--- src/rtl/uart_pkg.sv ---
// Purpose: shared types and frame constants for the 8N1 UART receive path.
// Latency: n/a (declarations only).
// Backpressure: n/a.
package uart_pkg;

    typedef enum logic [2:0] {
        IDLE,
        START,
        DATA,
        STOP,
        BREAK
    } rx_state_t;

    localparam int   DATA_BITS  = 8;
    localparam logic STOP_LEVEL = 1'b1;
    localparam int   BIT_CNT_W  = $clog2(DATA_BITS);

endpackage

--- src/rtl/uart_rx_fifo_sync_fifo.sv ---
// Purpose: synchronous first-word-fall-through FIFO; pop_data always shows the oldest entry.
// Latency: a push is visible on pop_data/empty/count the edge after it is accepted.
// Backpressure: push while full (without pop) is ignored; pop while empty is ignored.
//
// Ports:
//   clk, rst             clock, synchronous active-high reset (empties the FIFO)
//   push, push_data      write strobe and data
//   pop                  advance the head on the next edge
//   pop_data             head entry, forced to 0 while empty
//   empty, full, count   occupancy status
module sync_fifo #(
    parameter int WIDTH      = 8,
    parameter int DEPTH_LOG2 = 4
) (
    input  logic                  clk,
    input  logic                  rst,
    input  logic                  push,
    input  logic [WIDTH-1:0]      push_data,
    input  logic                  pop,
    output logic [WIDTH-1:0]      pop_data,
    output logic                  empty,
    output logic                  full,
    output logic [DEPTH_LOG2:0]   count
);

    localparam int DEPTH = 2 ** DEPTH_LOG2;

    logic [WIDTH-1:0]      mem [DEPTH];
    logic [DEPTH_LOG2-1:0] wr_ptr;
    logic [DEPTH_LOG2-1:0] rd_ptr;
    logic                  push_ok;
    logic                  pop_ok;

    assign empty = (count == '0);
    assign full  = (count == (DEPTH_LOG2 + 1)'(DEPTH));

    // A push into a full FIFO is allowed when a pop frees the head slot in the same cycle.
    assign pop_ok  = pop & ~empty;
    assign push_ok = push & (~full | pop_ok);

    // Show zero while empty so the head reads as a defined value straight out of reset.
    assign pop_data = empty ? '0 : mem[rd_ptr];

    always_ff @(posedge clk) begin
        if (push_ok) begin
            mem[wr_ptr] <= push_data;
        end
    end

    always_ff @(posedge clk) begin
        if (rst) begin
            wr_ptr <= '0;
            rd_ptr <= '0;
            count  <= '0;
        end else begin
            if (push_ok) begin
                wr_ptr <= wr_ptr + 1'b1;
            end
            if (pop_ok) begin
                rd_ptr <= rd_ptr + 1'b1;
            end
            case ({push_ok, pop_ok})
                2'b10:   count <= count + 1'b1;
                2'b01:   count <= count - 1'b1;
                default: count <= count;
            endcase
        end
    end

endmodule

--- src/rtl/uart_rx_fifo.sv ---
// Purpose: 8N1 UART receiver with bit-centre sampling, stop-bit check and a show-ahead byte FIFO.
// Latency: a good byte reaches rd_data/empty/count on the edge after its stop-bit sample.
// Backpressure: none on the line; a byte arriving with the FIFO full and no pop is dropped and flags ovf.
//
// Ports:
//   clk, rst         clock, synchronous active-high reset
//   rxd              asynchronous serial input, idle high
//   rd_en            pop request (ignored while empty)
//   rd_data, empty, full, count   FIFO head and occupancy
//   ferr, ovf        sticky framing-error / overflow flags
//   clr_err          clears both flags on the next edge (a same-cycle set wins)
module uart_rx_fifo
    import uart_pkg::*;
#(
    parameter int CLK_PER_HALF_BIT = 5208,
    parameter int FIFO_DEPTH_LOG2  = 4
) (
    input  logic                       clk,
    input  logic                       rst,
    input  logic                       rxd,
    input  logic                       rd_en,
    output logic [7:0]                 rd_data,
    output logic                       empty,
    output logic                       full,
    output logic [FIFO_DEPTH_LOG2:0]   count,
    output logic                       ferr,
    output logic                       ovf,
    input  logic                       clr_err
);

    localparam int TIMER_W = $clog2(2 * CLK_PER_HALF_BIT);
    localparam logic [TIMER_W-1:0]   HALF_M1  = TIMER_W'(CLK_PER_HALF_BIT - 1);
    localparam logic [TIMER_W-1:0]   BIT_M1   = TIMER_W'(2 * CLK_PER_HALF_BIT - 1);
    localparam logic [BIT_CNT_W-1:0] LAST_BIT = BIT_CNT_W'(DATA_BITS - 1);

    rx_state_t              state;
    rx_state_t              state_nxt;
    logic                   rx_meta;
    logic                   rxs;
    logic [TIMER_W-1:0]     timer;
    logic [BIT_CNT_W-1:0]   bit_cnt;
    logic [DATA_BITS-1:0]   shreg;
    logic                   tick;
    logic                   stop_tick;
    logic                   pop_ok;
    logic                   push;
    logic                   set_ferr;
    logic                   set_ovf;

    // Two-flop synchronizer; reset high so the idle line never looks like a start bit.
    always_ff @(posedge clk) begin
        if (rst) begin
            rx_meta <= 1'b1;
            rxs     <= 1'b1;
        end else begin
            rx_meta <= rxd;
            rxs     <= rx_meta;
        end
    end

    assign tick = (timer == '0);

    // State register.
    always_ff @(posedge clk) begin
        if (rst) begin
            state <= IDLE;
        end else begin
            state <= state_nxt;
        end
    end

    // Next-state logic.
    always_comb begin
        state_nxt = state;
        case (state)
            IDLE: begin
                if (!rxs) state_nxt = START;
            end
            START: begin
                // A line that is high again at mid start bit was only a glitch.
                if (tick) state_nxt = rxs ? IDLE : DATA;
            end
            DATA: begin
                if (tick && bit_cnt == LAST_BIT) state_nxt = STOP;
            end
            STOP: begin
                // Leaving at mid stop bit keeps a back-to-back start edge catchable.
                if (tick) state_nxt = (rxs == STOP_LEVEL) ? IDLE : BREAK;
            end
            BREAK: begin
                // Wait out a held-low line instead of decoding it as 0x00 bytes.
                if (rxs) state_nxt = IDLE;
            end
            default: state_nxt = IDLE;
        endcase
    end

    // Output logic: decisions taken at the stop-bit sample.
    always_comb begin
        stop_tick = (state == STOP) && tick;
        pop_ok    = rd_en & ~empty;
        push      = stop_tick && (rxs == STOP_LEVEL) && (!full || pop_ok);
        set_ovf   = stop_tick && (rxs == STOP_LEVEL) && full && !pop_ok;
        set_ferr  = stop_tick && (rxs != STOP_LEVEL);
    end

    // Bit timer, bit counter and LSB-first shift register.
    always_ff @(posedge clk) begin
        if (rst) begin
            timer   <= '0;
            bit_cnt <= '0;
            shreg   <= '0;
        end else begin
            case (state)
                IDLE: begin
                    if (!rxs) timer <= HALF_M1;
                end
                START: begin
                    if (!tick) begin
                        timer <= timer - 1'b1;
                    end else if (!rxs) begin
                        timer   <= BIT_M1;
                        bit_cnt <= '0;
                    end
                end
                DATA: begin
                    if (!tick) begin
                        timer <= timer - 1'b1;
                    end else begin
                        shreg   <= {rxs, shreg[DATA_BITS-1:1]};
                        bit_cnt <= bit_cnt + 1'b1;
                        timer   <= BIT_M1;
                    end
                end
                STOP: begin
                    if (!tick) timer <= timer - 1'b1;
                end
                default: timer <= '0;
            endcase
        end
    end

    // Sticky error flags; a set in the same cycle as clr_err takes priority.
    always_ff @(posedge clk) begin
        if (rst) begin
            ferr <= 1'b0;
            ovf  <= 1'b0;
        end else begin
            if (set_ferr)     ferr <= 1'b1;
            else if (clr_err) ferr <= 1'b0;
            if (set_ovf)      ovf  <= 1'b1;
            else if (clr_err) ovf  <= 1'b0;
        end
    end

    sync_fifo #(
        .WIDTH      (DATA_BITS),
        .DEPTH_LOG2 (FIFO_DEPTH_LOG2)
    ) u_fifo (
        .clk       (clk),
        .rst       (rst),
        .push      (push),
        .push_data (shreg),
        .pop       (rd_en),
        .pop_data  (rd_data),
        .empty     (empty),
        .full      (full),
        .count     (count)
    );

endmodule

--- config.mk ---
export PLATFORM = asap7
export DESIGN_NAME = uart_rx_fifo
export DESIGN_NICKNAME = d
export VERILOG_FILES = /design/src/rtl/uart_pkg.sv /design/src/rtl/uart_rx_fifo_sync_fifo.sv /design/src/rtl/uart_rx_fifo.sv
export SDC_FILE = /design/constraint.sdc
export NUM_CORES = 1
export LEC_CHECK = 0
export ABC_AREA = 1
export BUFFER_PORTS_ARGS = -buffer_cell BUFx2_ASAP7_75t_R
export CORE_UTILIZATION = 55
export CORNER = TC
export DETAILED_ROUTE_END_ITERATION = 8
export HOLD_SLACK_MARGIN = 8.0
export PLACE_DENSITY = 0.85
export SLEW_MARGIN = 20
export SYNTH_ARGS = -nofsm -noshare
export SYNTH_HDL_FRONTEND = slang
export SYNTH_HIERARCHICAL = 1
export SYNTH_MINIMUM_KEEP_SIZE = 0
export SYNTH_SLANG_ARGS = --single-unit
--- constraint.sdc ---
# times in ps, capacitances in fF
create_clock -name clk -period 820 [get_ports clk]
set_input_delay 164 -clock clk [delete_from_list [all_inputs] [get_ports clk]]
set_output_delay 164 -clock clk [all_outputs]
set_load 3 [all_outputs]
==> results by group <==
Outcome
  – Status: finished, final reports clean

STA
  – Max Clk Rate: 1509 MHz
  – Crit path time final: 662.6 ps
  – Worst slew margin: 25.00%
  – Setup_tns: 0 ps
  – RSZ-0062 raised after global routing: no
  – Final hold slack: 45.88 ps
  – Worst Skew: 8.340 ps
  – Final Cycle Share: 80.80%
  – Pins Over Slew Limit: 0
  – # setup viols final: 0
  – Final Hold Fails: 0
  – Worst Max-Slew Pin Slew: 240.0 ps

Worst setup path
  – Slowest CP cell: INVx1
  – CP most frequent cell: AOI21x1
  – Worst Path Required: 656 ps
  – CP Class: reg2out
  – Worst path bufs/invs: 2
  – Crit path largest cell delay: 147 ps
  – Crit path DAT: 499 ps
  – Startpoint types: flop
  – CP endpoint kind: primary output
  – Critical path peak fanout: 17
  – Crit path max-delay family: buffers and inverters
  – Cells along the critical path: INVx1, AOI21x1, OAI21x1, AOI21x1, BUFx2

Route
  – Vias: 8,585
  – ANT nets after route: 0
  – Final wirelength: 2310 um
  – DR WL/cell: 1.884 um
  – Remaining DRCs: 0
  – Vias per cell: 7.002
  – DR iter-0 viols: 158
  – Drt first pass iters: 4

Synthesis
  – Warning count from the yosys run: 33
  – Yosys cell types: 28
  – Syn nets: 1,136
  – Largest family of logic cells by synthesized area: compound AO/OA/AOI/OAI gates
  – Synthesized area per cell: 0.1244 um2
  – Synth Instances: 1,129
  – Cell taking the most area after synthesis: DFFHQNx1
  – Largest cells by area after synthesis: DFFHQNx1, OAI21x1, NAND2x1
  – Xor/xnor share of the synthesized area: 1.142%
  – Register area share after synthesis: 36.76%
  – Compound-Gate Fraction of Synth Area: 31.27%
  – Ys async rst share: 0%
  – Fraction of the mapped netlist area in simple logic gates: 18.47%
  – Synthesized area: 140.4 um2
  – Synth Flop Type: DFFHQNx1
  – Area share of the largest cell type after synthesis: 36.76%
  – Yosys reg bits: 177
  – Adder-Cell Fraction of Synth Area: 0.2908%

Clock tree
  – Hold-fix buffers at CTS: 0
  – Clk Latency, worst-skew pair: 87 ps
  – Clock sinks: 177
  – CTS tree: built
  – Clock buffer depth: 2
  – H-tree levels: 4
  – TritonCTS Buffers: 17
  – Cts repair resizes: 0
  – # Post-CTS Setup Buffers: 0
  – Root Driver: BUFx4
  – Clock Pin Slew Worst Setup and Hold Paths: 17 ps

Pwr
  – Leak: 132.0 nW
  – Combinational share of power: 34.9%
  – Sequential share of power: 34.9%
  – Power per cell area: 5775 nW/um2
  – Switching power total: 299.5 uW
  – Cell-internal power: 532.3 uW
  – Switching part of the total power: 36.00%
  – Maximum vdd drop: 0.003118 V
  – Clock network power share: 30.1%

Floorplan
  – Core region area: 249.5 um2
  – Num rows: 58
  – Die Y: 17.98 um
  – Die width: 17.98 um
  – Boundary Pins: 22
  – Initial Utilization: 56.28%
  – Total Die Area: 323.2 um2

Global routing
  – First-pass GRT wire length: 3840 um
  – GRT Total Usage: 9.007%
  – Gr ovfl total: 0
  – Largest net degree at the start of global routing: 88
  – Vias in the first global route: 8,014

Finish
  – Nets: 1,104
  – Share of cells above drive strength 1: 11.17%
  – Final std cells w/o fill: 1,226
  – # diodes: 0
  – Fill cells: 1,177
  – Final instance area: 144.1 um2
  – Syn-to-layout area delta: 2.607%

Place
  – PortBufs: 21
  – Placed instance area: 137.2 um2
  – DP Cell Count: 1,194
  – Gpl congestion: 0.5645
  – HPWL after DPL: 1565 um

Worst hold path
  – Hold Path Class: reg2reg

Run
  – MaxCap Viol Count: 0
[placed cells by master (no fill, tap or decap)]
cell type     synthesis  final
BUFx3                15      3
NAND2x1             155    155
NAND3x1               3      3
INVx1               192    191
BUFx10                0     17
NAND2x2              23     23
AND4x1                2      2
FAx1                  2      2
BUFx24                0      4
INVx3                 1      6
XNOR2x2               2      2
CKINVDCx5p33          0      2
AOI211x1             11     11
BUFx4                 3      1
AND2x2               13     13
DFFHQNx1            177    176
BUFx2                34     22
AO21x1              107    107
OAI21x1             195    195
AOI21x1              75     75
OR3x1                18     18
AND3x1                8      8
NOR2x2                3      3
INVx6                 0      2
NOR2x1               39     39
CKINVDCx6p67          0      1
XOR2x2                8      8
NOR3x1                4      4
OR2x2                 5      5
DFFHQNx2              0      1
OA21x2               11     11
[stage by stage]
step | power, mW | setup WS (ps) | util (%)
after floorplan | 0.5620 | 305.6 | -
after global placement | 0.5867 | 258.7 | 54.98
after detailed placement | 0.5893 | 259.2 | 54.98
after CTS | 0.8325 | 165.5 | 57.75
after global routing | 0.8549 | 137.5 | 57.75
final | 0.8319 | 157.4 | 57.75
[worst register-to-register path, delay by kind of cell (launching register included)]
kind | cells | stage delay [ps]
simple gates | 7 | 208
buf+inv | 5 | 112
flops | 1 | 75
fa+ha+maj | 2 | 67
compound gates | 2 | 61
[logic make-up after synthesis]
logic type / Yosys count
simple gates: 273
xor+xnor: 10
buf+inv: 268
flops: 177
compound gates: 399
fa+ha+maj: 2
[flip-flops by register name (all words and copies together), names as in the netlist, named ones only]
signal and count:
timer 14, state 3, shreg 8, rxs 1
u_fifo/mem 128, u_fifo/wr_ptr 4, u_fifo/rd_ptr 4, u_fifo/count 5
rx_meta 1, bit_cnt 3, ferr 1, ovf 1
[layout make-up]
class / instances / area [um2] / share of cell area, %
clock buffers: 23 / 5.395 / 3.745
flip-flops and latches: 177 / 51.63 / 35.84
multi-input cells: 684 / 71.85 / 49.87
repair buffers: 24 / 1.793 / 1.245
inverters: 193 / 8.500 / 5.900
well taps: 116 / 3.383 / 2.348
clock inverters: 9 / 1.516 / 1.053
[worst paths after layout]
path	startpoint	to	slack, ps	cells past startpoint
worst max-delay path	flop	rd_data[7]	157	5
worst min-delay path	rx_meta$_SDFF_PP1_	rxs$_SDFF_PP1_	46	1
worst max register to register	u_fifo/count[3]$_SDFFE_PP0P_	u_fifo/count[3]$_SDFFE_PP0P_	287	16
worst min register to register	rx_meta$_SDFF_PP1_	rxs$_SDFF_PP1_	46	1
[cells in the mapped netlist, types with 5 or more instances]
master    count
BUFx3        15
AND2x2       13
NAND2x2      23
INVx1       192
BUFx2        34
OAI21x1     195
OR3x1        18
AO21x1      107
BUFx6f       13
NOR2x1       39
OR2x2         5
NAND2x1     155
AND3x1        8
XOR2x2        8
AOI21x1      75
BUFx12f       9
AOI211x1     11
OA21x2       11
DFFHQNx1    177
[layer usage]
metal	track usage, %	wire, um	up-vias
M7	0	0	-
M6	0	0	0
M5	1.486	25	0
M4	2.067	194	22
M3	18.11	1151	357
M2	22.20	939	4697
M1	-	-	3509
[power by group through the flow]
| stage | clock network (mW) | logic, mW | registers, mW |
|---|---|---|---|
| after CTS | 0.252 | 0.290 | 0.291 |
| after global placement | 0 | 0.287 | 0.300 |
| after global routing | 0.259 | 0.305 | 0.291 |
| after floorplan | 0 | 0.268 | 0.294 |
| final | 0.250 | 0.291 | 0.291 |
| after detailed placement | 0 | 0.289 | 0.300 |
No activity file was read; power rests on OpenSTA's default activity.
